$ cat config.mk
export PLATFORM = ihp-sg13g2
export DESIGN_NAME = chip_drop_anim
export DESIGN_NICKNAME = d
export VERILOG_FILES = /design/src/rtl/connect4_pkg.sv /design/src/rtl/frame_pacer.sv /design/src/rtl/chip_drop_anim.sv
export SDC_FILE = /design/constraint.sdc
export NUM_CORES = 1
export LEC_CHECK = 0
export BUFFER_PORTS_ARGS = -buffer_cell sg13g2_buf_2
export CAP_MARGIN = 30
export CORE_AREA = 25 25 97 100
export DETAILED_ROUTE_END_ITERATION = 6
export DIE_AREA = 0 0 122 125
export PLACE_DENSITY_LB_ADDON = 0.25
export SYNTH_ARGS = -nofsm -noshare
export SYNTH_HDL_FRONTEND = slang
export SYNTH_SLANG_ARGS = --single-unit
export TNS_END_PERCENT = 20
$ cat constraint.sdc
create_clock -name vga_clock -period 1.22 [get_ports vga_clock]
set_input_delay 0.122 -clock vga_clock [delete_from_list [all_inputs] [get_ports vga_clock]]
set_output_delay 0.122 -clock vga_clock [all_outputs]
set_load 0.02 [all_outputs]
$ cat src/rtl/connect4_pkg.sv
// Shared Connect-4 board constants and the chip-drop animation state type.
// Gravity acceleration is enabled by defining CHIP_DROP_ACCEL_EN.
package connect4_pkg;

   localparam int unsigned NUM_COLS = 7;
   localparam int unsigned NUM_ROWS = 6;

   localparam logic PLAYER_RED    = 1'b0;
   localparam logic PLAYER_YELLOW = 1'b1;

   typedef enum logic [1:0] {
      IDLE,
      FALL,
      LAND,
      DONE
   } anim_state_t;

endpackage

$ cat src/rtl/frame_pacer.sv
// Rising-edge detector on frame_tick plus a loadable down-counter of frame edges.
// expire_o strobes on the edge that takes a non-zero count from 1 to 0.
module frame_pacer #(
   parameter int unsigned CNT_W = 4
) (
   input  logic             clk_i,
   input  logic             rst_i,
   input  logic             frame_tick_i,
   input  logic             load_i,
   input  logic [CNT_W-1:0] load_val_i,
   output logic             expire_o
);

   logic             tick_prev_q;
   logic [CNT_W-1:0] cnt_q;
   logic             frame_edge;

   assign frame_edge = frame_tick_i & ~tick_prev_q;
   assign expire_o   = frame_edge && (cnt_q == CNT_W'(1));

   // A load wins over a coincident edge, so an edge in the load cycle is not counted.
   always_ff @(posedge clk_i or posedge rst_i) begin
      if (rst_i) begin
         tick_prev_q <= 1'b0;
         cnt_q       <= '0;
      end else begin
         tick_prev_q <= frame_tick_i;
         if (load_i) begin
            cnt_q <= load_val_i;
         end else if (frame_edge && (cnt_q != '0)) begin
            cnt_q <= cnt_q - CNT_W'(1);
         end
      end
   end

endmodule

$ cat src/rtl/chip_drop_anim.sv
// Falling-chip animation controller driving the VGA overlay inputs.
// Define CHIP_DROP_ACCEL_EN to shorten each successive row step (gravity).
module chip_drop_anim
   import connect4_pkg::*;
#(
   parameter int unsigned FRAMES_PER_ROW   = 4,
   parameter int unsigned LAND_HOLD_FRAMES = 8,
   parameter int unsigned TOP_ROW          = NUM_ROWS - 1
) (
   input  logic       vga_clock,
   input  logic       reset,
   input  logic       frame_tick,
   input  logic       drop_req,
   input  logic [2:0] drop_col,
   input  logic       drop_player,
   input  logic [2:0] target_row,
   input  logic       anim_abort,
   output logic       drop_ack,
   output logic       req_err,
   output logic       busy,
   output logic       anim_active,
   output logic [2:0] anim_col,
   output logic [2:0] anim_row,
   output logic       anim_player,
   output logic       anim_done
);

   localparam int unsigned PACE_MAX =
      (FRAMES_PER_ROW > LAND_HOLD_FRAMES) ? FRAMES_PER_ROW : LAND_HOLD_FRAMES;
   localparam int unsigned CNT_W = $clog2(PACE_MAX + 1);
   localparam logic [CNT_W-1:0] ROW_PERIOD  = CNT_W'(FRAMES_PER_ROW);
   localparam logic [CNT_W-1:0] LAND_PERIOD = CNT_W'(LAND_HOLD_FRAMES);

   anim_state_t      state_q;
   logic [2:0]       target_q;
   logic             req_ok;
   logic             pace_load;
   logic [CNT_W-1:0] pace_val;
   logic             pace_expire;
   logic [CNT_W-1:0] next_period;
   logic [2:0]       row_dec;

   assign req_ok  = (drop_col <= 3'(NUM_COLS - 1)) && (target_row <= 3'(TOP_ROW));
   assign row_dec = anim_row - 3'd1;

`ifdef CHIP_DROP_ACCEL_EN
   logic [2:0] step_q;

   // Period for the step that follows the one now expiring: max(1, FRAMES_PER_ROW - k).
   always_comb begin
      if (FRAMES_PER_ROW > 32'(step_q) + 32'd1) begin
         next_period = CNT_W'(FRAMES_PER_ROW - 32'(step_q) - 32'd1);
      end else begin
         next_period = CNT_W'(1);
      end
   end

   always_ff @(posedge vga_clock or posedge reset) begin
      if (reset) begin
         step_q <= 3'd0;
      end else if (anim_abort || (state_q == IDLE)) begin
         step_q <= 3'd0;
      end else if ((state_q == FALL) && pace_expire) begin
         step_q <= step_q + 3'd1;
      end
   end
`else
   assign next_period = ROW_PERIOD;
`endif

   always_comb begin
      pace_load = 1'b0;
      pace_val  = '0;
      if (anim_abort) begin
         pace_load = 1'b1;
      end else begin
         unique case (state_q)
            IDLE: begin
               if (drop_req && req_ok) begin
                  pace_load = 1'b1;
                  pace_val  = (target_row == 3'(TOP_ROW)) ? LAND_PERIOD : ROW_PERIOD;
               end
            end
            FALL: begin
               if (pace_expire) begin
                  pace_load = 1'b1;
                  pace_val  = (row_dec == target_q) ? LAND_PERIOD : next_period;
               end
            end
            LAND: begin
               pace_load = pace_expire;
            end
            default: ;
         endcase
      end
   end

   frame_pacer #(
      .CNT_W(CNT_W)
   ) u_pacer (
      .clk_i       (vga_clock),
      .rst_i       (reset),
      .frame_tick_i(frame_tick),
      .load_i      (pace_load),
      .load_val_i  (pace_val),
      .expire_o    (pace_expire)
   );

   always_ff @(posedge vga_clock or posedge reset) begin
      if (reset) begin
         state_q     <= IDLE;
         target_q    <= 3'd0;
         drop_ack    <= 1'b0;
         req_err     <= 1'b0;
         busy        <= 1'b0;
         anim_active <= 1'b0;
         anim_col    <= 3'd0;
         anim_row    <= 3'd0;
         anim_player <= 1'b0;
         anim_done   <= 1'b0;
      end else begin
         drop_ack  <= 1'b0;
         req_err   <= 1'b0;
         anim_done <= 1'b0;
         if (anim_abort) begin
            state_q     <= IDLE;
            target_q    <= 3'd0;
            busy        <= 1'b0;
            anim_active <= 1'b0;
            anim_col    <= 3'd0;
            anim_row    <= 3'd0;
            anim_player <= 1'b0;
         end else begin
            unique case (state_q)
               IDLE: begin
                  if (drop_req && req_ok) begin
                     drop_ack    <= 1'b1;
                     busy        <= 1'b1;
                     anim_active <= 1'b1;
                     anim_col    <= drop_col;
                     anim_player <= drop_player;
                     anim_row    <= 3'(TOP_ROW);
                     target_q    <= target_row;
                     state_q     <= (target_row == 3'(TOP_ROW)) ? LAND : FALL;
                  end else if (drop_req) begin
                     req_err <= 1'b1;
                  end
               end
               FALL: begin
                  if (pace_expire) begin
                     anim_row <= row_dec;
                     if (row_dec == target_q) begin
                        state_q <= LAND;
                     end
                  end
               end
               LAND: begin
                  if (pace_expire) begin
                     state_q     <= DONE;
                     anim_done   <= 1'b1;
                     anim_active <= 1'b0;
                  end
               end
               DONE: begin
                  state_q <= IDLE;
                  busy    <= 1'b0;
               end
               default: begin
                  state_q <= IDLE;
                  busy    <= 1'b0;
               end
            endcase
         end
      end
   end

endmodule

* After elaboration in Yosys (flattened, before gate mapping) *
Cells that the tools add are included.

word-level totals
  ROM bits = 0
  memories = 0
  output and inout port bits = 12
  latch bits = 0
  bits in registers = 22
  bits of input ports = 12
  bits in writable memories = 0

operators by class
  equality and inequality tests = 10
  shift-type cells = 0
  magnitude comparators = 2
  bitwise logic cells = 2
  multiplexer cells = 46
  add/sub/neg operators = 2
  $mul = 0
  divide/modulo/power cells = 0
  reductions and logical operators = 17

operators by type and width
  operator                                                               number
  4-bit two-way mux                                                      7
  3-bit two-way mux                                                      9
  1-bit two-way mux                                                      18
  2-bit two-way mux                                                      6
  3-bit inequality test, second input constant                           4
  3-bit nonzero test                                                     3
  2-bit one-hot mux with 4 select lines                                  1
  4-bit one-hot mux with 2 select lines                                  1
  3-bit less-or-equal comparator, second input constant                  2
  3-bit one-hot mux with 2 select lines                                  1
  3-bit AND reduction                                                    2
  2-bit nonzero test                                                     3
  2-bit equality test, second input constant                             2
  4-bit by 1-bit equality test with 1-bit output, second input constant  1
  1-bit logical AND                                                      4
  1-bit one-hot mux with 2 select lines                                  2
  2-bit AND reduction                                                    2
  4-bit AND reduction                                                    1
  4-bit nonzero test                                                     1
  4-bit by 1-bit subtractor with 4-bit output, second input constant     1
  3-bit equality test                                                    1
  3-bit equality test, second input constant                             1
  1-bit one-hot mux with 3 select lines                                  1
  3-bit by 1-bit subtractor with 3-bit output, second input constant     1
  4 further kinds                                                        4

* Depth between registers and ports, before layout *
Gate-level depths: netlist (run 1).

  depth after elaboration = 7
  gate-level depth with buffers = 7
  depth with buffers taken out = 6

* Hierarchy *
A second synthesis (run 1) with hierarchy kept.

second synthesis, totals
  cell total of the unflattened synthesis = 136
  area, all modules = 2260.5 um^2

modules (own cells, without submodules)
  module          instances  sequential area each (um^2)  cells an instance  area an instance (um^2)
  chip_drop_anim  1          832.8                        109                1792.4
  frame_pacer     1          244.9                        27                 468.1

* Least setup slack after synthesis (run 1) *
Ideal clock, no wire load.

  path kind = register to register
  start point = reg anim_row[2]
  end point = reg state_q[1]
  required time = 1104 ps
  period minus slack after synthesis = 1251 ps
  arrival = 1135 ps
  cell stages (with the launch flop) = 7
  buffers on the path = 0
  path slack = -31 ps
  setup time = 116 ps
  path through = dfrbpq_1 -> xor2_1 -> mux2_1 -> o21ai_1 -> a221oi_1 -> a221oi_1 -> and2_1

between the ends
  cells in the longest elaborated chain, start to end = 4

ends and longest elaborated chain
  item                                         RTL line               source
  from (decl)                                  chip_drop_anim.sv:23   output logic [2:0] anim_row,
  from (signal assigned)                       chip_drop_anim.sv:142  anim_row <= 3'(TOP_ROW);
  from (signal assigned)                       chip_drop_anim.sv:151  anim_row <= row_dec;
  3-bit by 1-bit subtractor with 3-bit output  chip_drop_anim.sv:44   assign row_dec = anim_row - 3'd1;
  3-bit equality test                          chip_drop_anim.sv:152  if (row_dec == target_q) begin
  3-bit inequality test (no source line)       -
  4-bit AND reduction (no source line)         -
  to (signal assigned)                         chip_drop_anim.sv:144  state_q <= (target_row == 3'(TOP_ROW)) ? LAND : FALL;
  to (decl)                                    chip_drop_anim.sv:34   anim_state_t state_q;

No other way between the ends.
A chain may end at the register's enable or synchronous reset.

* Final worst setup path (run 1) *
  start point = reg target_q[2]
  end point = reg state_q[1]

between the ends
  cells in the longest elaborated chain, start to end = 3

ends and longest elaborated chain
  item                                    RTL line               source
  from (decl)                             chip_drop_anim.sv:35   logic [2:0] target_q;
  from (signal assigned)                  chip_drop_anim.sv:143  target_q <= target_row;
  3-bit equality test                     chip_drop_anim.sv:152
  3-bit inequality test (no source line)  -
  4-bit AND reduction (no source line)    -

No other way between the ends.

==> results of run 1 <==
==> worst max path at each step <==
| stage | from | end | slack, ns |
|---|---|---|---|
| finish | target_q[2]$_DFFE_PP0P_ | state_q[1]$_DFFE_PP0P_ | 0.03 |
| global route | target_q[2]$_DFFE_PP0P_ | state_q[1]$_DFFE_PP0P_ | -0.05 |
| CTS | anim_row[2]$_DFFE_PP0P_ | state_q[1]$_DFFE_PP0P_ | 0.003 |
| detailed placement | target_q[2]$_DFFE_PP0P_ | state_q[1]$_DFFE_PP0P_ | -0.007 |
| global placement | target_q[2]$_DFFE_PP0P_ | state_q[1]$_DFFE_PP0P_ | 0.04 |
| floorplan | anim_row[2]$_DFFE_PP0P_ | state_q[1]$_DFFE_PP0P_ | 0.03 |
==> cell type report <==
| cell class | instances | area [µm²] | share of cell area, % |
|---|---|---|---|
| Clock buffer | 6 | 79.8 | 3.03 |
| Clock inverter | 2 | 10.9 | 0.413 |
| Inverter | 8 | 43.5 | 1.65 |
| Multi-Input combinational cell | 114 | 1060 | 40.4 |
| Sequential cell | 22 | 1080 | 41.1 |
| Timing Repair Buffer | 43 | 354 | 13.4 |
==> logic make-up after synthesis <==
group / synth area share (%)
buffers and inverters: 4.69
AOI/OAI and AO/OA: 15.6
muxes: 0.809
xor gates and xnor gates: 1.29
DFF: 48.1
and+or+nand+nor: 29.5
==> cells in the final DEF, fill, tap and decap left out, types with 2 or more instances in the layout <==
| cell | n |
|---|---|
| a21oi_1 | 18 |
| a221oi_1 | 3 |
| a22oi_1 | 2 |
| and2_1 | 2 |
| and3_1 | 2 |
| buf_1 | 21 |
| buf_2 | 23 |
| buf_4 | 5 |
| dfrbpq_1 | 19 |
| dfrbpq_2 | 3 |
| inv_1 | 10 |
| nand2_1 | 19 |
| nand2b_1 | 5 |
| nand3_1 | 5 |
| nand4_1 | 3 |
| nor2_1 | 17 |
| nor2_2 | 2 |
| nor3_1 | 8 |
| nor4_1 | 2 |
| o21ai_1 | 12 |
| or2_1 | 3 |
| xor2_1 | 2 |
==> routing by layer <==
metal | track usage (%) | vias up | routed length (µm)
Metal2 | 11.9 | 547 | 2520
Metal1 | - | 630 | -
Metal5 | 0 | - | 0
Metal3 | 6.72 | 25 | 1970
Metal4 | 0.0907 | 0 | 119
==> synthesized netlist by cell type <==
library cell and instances:
dfrbpq_1 22, nand2_1 19, a21oi_1 18, nor2_1 18, o21ai_1 12, inv_1 8
nor3_1 8, nand2b_1 5, nand3_1 5, buf_1 4, a221oi_1 3, nand4_1 3
or2_1 3, a22oi_1 2, and2_1 2, and3_1 2, nor4_1 2, xor2_1 2
a21o_1 1, buf_2 1, buf_8 1, mux2_1 1, nand3b_1 1, nor2_2 1
nor2b_1 1, nor2b_2 1, nor3_2 1, or3_1 1, or4_1 1, or4_2 1
==> flip-flops by register name, summed over array words and instances (netlist names) <==
| name | count |
|---|---|
| anim_row | 3 |
| u_pacer.tick_prev_q | 1 |
| anim_done | 1 |
| state_q | 2 |
| drop_ack | 1 |
| busy | 1 |
| anim_active | 1 |
| u_pacer.cnt_q | 4 |
| target_q | 3 |
| anim_col | 3 |
| anim_player | 1 |
| req_err | 1 |
==> power by group <==
group | internal [W] | switching [W]
logic | 0.000128 | 0.000197
registers | 0.00107 | 0.0000393
clock network | 0.000165 | 0.000165
==> timing repair <==
item,in CTS,in global routing
resized for setup,1,2
setup buffers,1,0
setup endpoints to repair,1,10
pin swaps,5,5
==> stage by stage <==
stage / hold WS (ns) / utilization [%] / cells / instance area, µm²
after global routing: 0.0192 / 51.3 / 195 / 2630
after CTS: 0.0300 / 51.2 / 195 / 2630
after global placement: 0.226 / 49.2 / 186 / 2530
after floorplan: 0.154 / - / 150 / 2240
final: 0.0323 / 51.3 / 195 / 2630
after detailed placement: 0.234 / 49.2 / 186 / 2530
==> results.toml, run 1 <==
[clock_network]
clock_sinks = 22
clk_path_buf_depth = 2
hold_buffers = 0
clk_latency_ns = 0.20
cts_root_buffer = "buf_4"
ctsHtreeMaxLevel = 2
cts_tree = "built"
cts.clk_slew.worst_paths_ns = 0.05
numCtsBuffers = 5

[synth]
syn_area_per_cell_um2 = 15.0
netlist_instances = 150
synth_seq_cells = 22
yosysSeqAreaShare_pct = 48.1
syn_area_um2 = 2240
synth_top_cell_area_share_pct = 48.1
yosysUniqueCellTypes = 30
yosysWarnings = 1
syn-num-nets = 162
ys_top_cells_by_area = "dfrbpq_1 (48%), a21oi_1 (7.3%), nand2_1 (6.1%), nor2_1 (5.8%), o21ai_1 (4.9%)"
synth_largest_area_cell = "dfrbpq_1"

[route]
drcViolationCount = 0
via_per_inst = 6.16
wl_per_cell_um = 23.7
vias = 1202
dr.pass1.iters = 4
drtIter0Drc = 66
drt-total-wl_mm = 4.61
detail-route-antenna-nets = 0

[sta]
fin_skew_ns = 0.00553
slew_viol_final = 0
period_needed_ns = 1.19
drv_fanout = 0
finalHoldViolations = 0
slew_headroom_pct = 90.7
setup_ws_ns = 0.0348
setup_tns_ns = 0
setup_viol = 0
max_freq_ghz = 0.844
period_share_pct = 97.1
tightest_slew_ns = 0.232
rsz0062_at_grt = "true"

[die]
die_w_um = 122
dieArea_um2 = 15300
start_util_pct = 43.7
core_um2 = 5140
tap_cells = 0
ios = 24
die_height_um = 125
rows = 19

[setup_path]
cp.arrival_ns = 1.27
end_kind = "flip-flop"
r2r_slack_ns = 0.03
r2r-start = "target_q[2]$_DFFE_PP0P_"
worstPathRequired_ns = 1.31
crit_fanout = 3
path_delay_family = "compound AO/OA/AOI/OAI gates"
reg2reg_to = "state_q[1]$_DFFE_PP0P_"
ff2ff_path_depth = 6
crit_buf_inv = 0
critPathKind = "flip-flop to flip-flop"
slowest_delay_ns = 0.19
path_cells = "xor2_1 > mux2_1 > o21ai_1 > a221oi_1 > a221oi_1 > and2_1"
critPathSlowestCell = "dfrbpq_2"
start_kind = "flip-flop"
cp.depth = 6
crit_top_cell = "a221oi_1"

[place]
finalWeightedCongestion = 0.496
place_ws_ns = -0.00732
port-buffer-count = 23
dpl.hpwl_mm = 3.71

[outcome]
outcome = "finished clean"

[global_routing]
grt_pass1_vias = 1236
antenna_found_initial = 0
grt_pass1_wl_mm = 7.62
grtUsageTotal_pct = 4.56
grt_overflow = 0
grt_max_degree = 9

[min_path]
hold_depth = 1
hp-start = "frame_tick"
min_to = "u_pacer.tick_prev_q$_DFF_PP0_"
min_path_type = "input pin to flip-flop"

[power_and_ir_drop]
p_per_area_nw_per_um2 = 668
irDropWorstVdd_v = 0.00428
leakage_nw = 165
power_w = 0.00176

[finish]
insertedDiodeCount = 0
layout.nets = 206
area_delta_synth_final_pct = 17.5
nFillCells = 316
drive_gt1_share_pct = 18.5

[run]
maxCapViolations = 0
No activity file was read; power rests on OpenSTA's default activity.
==> inputs of run 2 (changes only) <==
--- a/config.mk
+++ b/config.mk
@@ -7,9 +7,11 @@
 export LEC_CHECK = 0
 export BUFFER_PORTS_ARGS = -buffer_cell sg13g2_buf_2
 export CAP_MARGIN = 30
-export CORE_AREA = 25 25 97 100
+export CELL_PAD_IN_SITES_DETAIL_PLACEMENT = 1
+export CELL_PAD_IN_SITES_GLOBAL_PLACEMENT = 2
+export CORE_AREA = 25 25 123 102
 export DETAILED_ROUTE_END_ITERATION = 6
-export DIE_AREA = 0 0 122 125
+export DIE_AREA = 0 0 148 127
 export PLACE_DENSITY_LB_ADDON = 0.25
 export SYNTH_ARGS = -nofsm -noshare
 export SYNTH_HDL_FRONTEND = slang
==> run 2 against run 1 <==
Effect of this change: the run now ends with negative setup slack unresolved; total power increased by 2.0%; count of clock-buffer cells in the layout unchanged; die area increased by 23%.
==> results.toml, run 2 (synthesis gave the netlist of run 1 again) <==
[outcome]
outcome = "finished, violations left"
violations = "negative setup slack"

[die]
die_w_um = 148
dieArea_um2 = 18800
ios = 24
die_height_um = 127
rows = 19
start_util_pct = 32.0
core_um2 = 7000
tap_cells = 0

[setup_path]
crit_buf_inv = 1
worstPathRequired_ns = 1.29
cp.arrival_ns = 1.34
r2r-start = "target_q[2]$_DFFE_PP0P_"
critPathSlowestCell = "dfrbpq_2"
crit_top_cell = "o21ai_1"
critPathKind = "flip-flop to flip-flop"
start_kind = "flip-flop"
slowest_delay_ns = 0.20
path_cells = "xor2_1 > mux2_1 > o21ai_1 > a221oi_1 > buf_1 > o21ai_1 > and2_1"
r2r_slack_ns = -0.05
ff2ff_path_depth = 7
reg2reg_to = "state_q[1]$_DFFE_PP0P_"
end_kind = "flip-flop"
path_delay_family = "compound AO/OA/AOI/OAI gates"
crit_fanout = 3

[finish]
final_area_um2 = 2680
largest_register_ffs = 4
regMostFlops = "u_pacer.cnt_q"
final_cell_mix = "buf_1 (25), buf_2 (25), dfrbpq_1 (20)"
nFillCells = 532
seq_area_um2 = 1080
fin_cells = 201
drive_gt1_share_pct = 18.4
insertedDiodeCount = 0
multi_input_area_um2 = 1060
layout.nets = 212
area_delta_synth_final_pct = 19.5

[clock_network]
numCtsBuffers = 5
ctsHtreeMaxLevel = 2
hold_buffers = 0
clk_latency_ns = 0.19
clk_path_buf_depth = 2
cts.clk_slew.worst_paths_ns = 0.05
cts_root_buffer = "buf_4"
clock_sinks = 22
cts_tree = "built"

[route]
drtIter0Drc = 21
drt-total-wl_mm = 5.45
wl_per_cell_um = 27.1
dr.pass1.iters = 4
via_per_inst = 6.06
vias = 1218
drcViolationCount = 0
detail-route-antenna-nets = 0

[sta]
max_freq_ghz = 0.788
period_share_pct = 104
setup_viol = 1
slew_viol_final = 0
setup_tns_ns = -0.0484
period_needed_ns = 1.27
rsz0062_at_grt = "true"
slew_headroom_pct = 91.3
finalHoldViolations = 0
fin_skew_ns = 0.00991
tightest_slew_ns = 0.219
setup_ws_ns = -0.0484
drv_fanout = 0

[min_path]
hold_depth = 1
min_path_type = "input pin to flip-flop"
hp-start = "frame_tick"
min_to = "u_pacer.tick_prev_q$_DFF_PP0_"

[power_and_ir_drop]
irDropWorstVdd_v = 0.00439
p_per_area_nw_per_um2 = 670
leakage_nw = 260

[global_routing]
grtUsageTotal_pct = 4.14
grt_max_degree = 9
grt_pass1_wl_mm = 8.71
grt_overflow = 0
antenna_found_initial = 0
grt_pass1_vias = 1300

[place]
dp.cells = 188
port-buffer-count = 23
finalWeightedCongestion = 0.477
dpl_cell_area_um2 = 2550
dpl.hpwl_mm = 4.46

[run]
maxCapViolations = 0
run 2: cell type report:
cell class | count | share of cell area [%]
flip-flops and latches | 22 | 40.4
multi-input cells | 114 | 39.7
repair buffers | 49 | 15.0
clock buffers | 6 | 2.98
inverters | 8 | 1.62
clock inverters | 2 | 0.406
run 2: worst max-delay path by stage:
stage,start,end,slack [ns],cells past startpoint
2_1_floorplan,anim_row[2]$_DFFE_PP0P_,state_q[1]$_DFFE_PP0P_,0.03,6
3_3_place_gp,target_q[2]$_DFFE_PP0P_,state_q[1]$_DFFE_PP0P_,0.02,6
3_5_place_dp,target_q[2]$_DFFE_PP0P_,state_q[1]$_DFFE_PP0P_,-0.11,6
4_1_cts,anim_row[2]$_DFFE_PP0P_,state_q[1]$_DFFE_PP0P_,-0.07,7
5_1_grt,target_q[2]$_DFFE_PP0P_,state_q[1]$_DFFE_PP0P_,-0.13,6
6_report,target_q[2]$_DFFE_PP0P_,state_q[1]$_DFFE_PP0P_,-0.05,7
run 2: power by group:
part	switching (W)	internal, W
clock	0.000171	0.000165
sequential	0.0000368	0.00106
combinational	0.000221	0.000138
total	0.000429	0.00137
run 2: timing repair:
action,CTS,global route
pin swaps,7,6
setup endpoints to repair,2,9
setup buffers,4,1
resized for setup,1,1
run 2: per-layer routing:
layer | routed length (µm) | part of all wire [%] | global-route usage [%] | vias to the layer above
Metal1 | - | - | - | 641
Metal2 | 3000 | 55 | 10.6 | 562
Metal3 | 2390 | 44 | 6.46 | 15
Metal4 | 60 | 1.1 | 0 | 0
Metal5 | 0 | 0 | 0 | -
run 2: worst register-to-register path, stage delays in order, from the launching register on:
cell and delay (ns):
dfrbpq_2 0.20, xor2_1 0.16, mux2_1 0.20, o21ai_1 0.16, a221oi_1 0.16, buf_1 0.10
o21ai_1 0.08, and2_1 0.10
run 2: per-stage QoR:
stage / utilization (%) / total power [W] / hold slack, ns / setup WS [ns]
5_1_grt: 38.3 / 0.00189 / 0.00558 / -0.130
3_5_place_dp: 36.4 / 0.00146 / 0.229 / -0.109
4_1_cts: 38.1 / 0.00181 / 0.0157 / -0.0669
2_1_floorplan: - / 0.00133 / 0.154 / 0.0258
6_report: 38.3 / 0.00180 / 0.0228 / -0.0484
3_3_place_gp: 36.4 / 0.00145 / 0.227 / 0.0152
==> inputs of run 3 (changes only) <==
--- a/config.mk
+++ b/config.mk
@@ -13,6 +13,7 @@
 export DETAILED_ROUTE_END_ITERATION = 6
 export DIE_AREA = 0 0 148 127
 export PLACE_DENSITY_LB_ADDON = 0.25
+export SETUP_SLACK_MARGIN = 0.4
 export SYNTH_ARGS = -nofsm -noshare
 export SYNTH_HDL_FRONTEND = slang
 export SYNTH_SLANG_ARGS = --single-unit
==> run 3 against run 2 <==
Effect of this change: wire length up 1.0%; sequential share of layout area down 1.7 points; setup slack better by 0.0023 ns; register-to-register slack about the same; first-iteration DRC count up 140%; sequential power about the same; the run still ends with negative setup slack unresolved; via count up 2.4%; combinational power up 6.1%; cell count up 3.0%.
==> results.toml, run 3 (synthesis gave the netlist of run 1 again) <==
[place]
port-buffer-count = 23
dpl_cell_area_um2 = 2530
place_ws_ns = -0.0550
finalWeightedCongestion = 0.478
dpl.hpwl_mm = 4.35

[route]
via_per_inst = 6.02
drt-total-wl_mm = 5.51
detail-route-antenna-nets = 0
drcViolationCount = 0
dr.pass1.iters = 4
drtIter0Drc = 51
vias = 1247
wl_per_cell_um = 26.6

[finish]
nFillCells = 528
final_area_um2 = 2820
final_cell_mix = "buf_1 (27), buf_2 (26), nand2_1 (18)"
drive_gt1_share_pct = 27.1
final_common_cell = "buf_1"
insertedDiodeCount = 0
seq_area_um2 = 1090
multi_input_area_um2 = 1110
area_delta_synth_final_pct = 25.6
largest_register_ffs = 4
layout.nets = 218
regMostFlops = "u_pacer.cnt_q"

[run]
maxCapViolations = 0

[global_routing]
grt_pass1_wl_mm = 8.65
grt_overflow = 0
antenna_found_initial = 0
grt_pass1_vias = 1376
grtUsageTotal_pct = 4.09
grt_max_degree = 9

[setup_path]
crit_fanout = 3
crit_buf_inv = 1
start_kind = "flip-flop"
r2r-start = "target_q[2]$_DFFE_PP0P_"
cp.arrival_ns = 1.35
crit_path_start = "target_q[2]$_DFFE_PP0P_"
path_delay_family = "compound AO/OA/AOI/OAI gates"
critPathSlowestCell = "dfrbpq_1"
crit_top_cell = "o21ai_1"
critPathKind = "flip-flop to flip-flop"
end_kind = "flip-flop"
slowest_delay_ns = 0.19
worstPathRequired_ns = 1.31
path_cells = "xor2_1 > mux2_1 > o21ai_1 > a221oi_1 > buf_2 > o21ai_1 > and2_1"

[clock_network]
cts_root_buffer = "buf_4"
clk_latency_ns = 0.20
hold_buffers = 0
ctsHtreeMaxLevel = 2
cts.clk_slew.worst_paths_ns = 0.05
clk_path_buf_depth = 2
clock_sinks = 22
cts_tree = "built"
numCtsBuffers = 5

[sta]
max_freq_ghz = 0.790
fin_skew_ns = 0.00752
rsz0062_at_grt = "true"
period_share_pct = 104
finalHoldViolations = 0
slew_viol_final = 0
setup_viol = 2
tightest_slew_ns = 0.220
period_needed_ns = 1.27
slew_headroom_pct = 91.2
setup_ws_ns = -0.0462
drv_fanout = 0

[die]
start_util_pct = 32.0
die_w_um = 148
rows = 19
core_um2 = 7000
tap_cells = 0
dieArea_um2 = 18800
ios = 24
die_height_um = 127

[power_and_ir_drop]
irDropWorstVdd_v = 0.00682
p_per_area_nw_per_um2 = 647
leakage_nw = 251

[outcome]
outcome = "finished, violations left"
violations = "negative setup slack"

[min_path]
hp-start = "frame_tick"
min_path_type = "input pin to flip-flop"
[run 3: cell count changes in the layout (fill, tap and decap cells not counted), moves of 2 or more]
cell      before  now
a21oi_1       18   15
a21oi_2        0    3
buf_1         25   27
buf_4          5    7
dfrbpq_1      20   16
dfrbpq_2       2    6
inv_1         10    8
inv_2          0    2
nor3_1         8    6
nor3_2         1    3
[run 3: worst paths after layout]
check	cells after the start	endpoint	slack (ns)
worst max-delay path	7	state_q[1]$_DFFE_PP0P_	-0.05
worst min-delay path	1	u_pacer.tick_prev_q$_DFF_PP0_	0.02
worst max register to register	7	state_q[1]$_DFFE_PP0P_	-0.05
worst min register to register	2	anim_player$_DFFE_PP0P_	0.30
max in group asynchronous	3	drop_ack$_DFF_PP0_	0.64
min in group asynchronous	2	anim_active$_DFFE_PP0P_	0.29
[run 3: per-stage QoR]
| stage | TNS [ns] | hold slack [ns] | utilization, % | total power (W) | std cells |
|---|---|---|---|---|---|
| 2_1_floorplan | 0 | 0.154 | - | 0.00133 | 150 |
| 3_3_place_gp | 0 | 0.226 | 36.2 | 0.00144 | 186 |
| 3_5_place_dp | -0.0550 | 0.234 | 36.2 | 0.00146 | 186 |
| 4_1_cts | -0.0288 | 0.0209 | 39.0 | 0.00181 | 199 |
| 5_1_grt | -0.484 | 0.0109 | 40.2 | 0.00191 | 207 |
| 6_report | -0.0523 | 0.0224 | 40.2 | 0.00182 | 207 |
[run 3: per-layer routing]
layer	GRT usage, %	routed length, µm	up-vias
Metal1	-	-	652
Metal2	10.2	3060	580
Metal3	6.50	2370	15
Metal4	0.0740	74	0
Metal5	0	0	-
[run 3: final cells by class]
type / instances / area share (%)
sequential: 22 / 38.7
clock buffer: 6 / 2.84
inverter: 8 / 1.68
timing repair buffer: 55 / 16.9
clock inverter: 2 / 0.387
multi-input combinational: 114 / 39.5
[run 3: repair_timing]
item,CTS,global route
pin swaps,19,15
endpoints found under the setup margin,19,22
setup buffers,5,8
hold endpoints to repair,0,0
gates resized for setup,15,8
[run 3: where the power goes]
part | internal, W | switching [W]
combinational | 0.000149 | 0.000232
clock | 0.000165 | 0.000166
sequential | 0.00107 | 0.0000402
total | 0.00138 | 0.000439
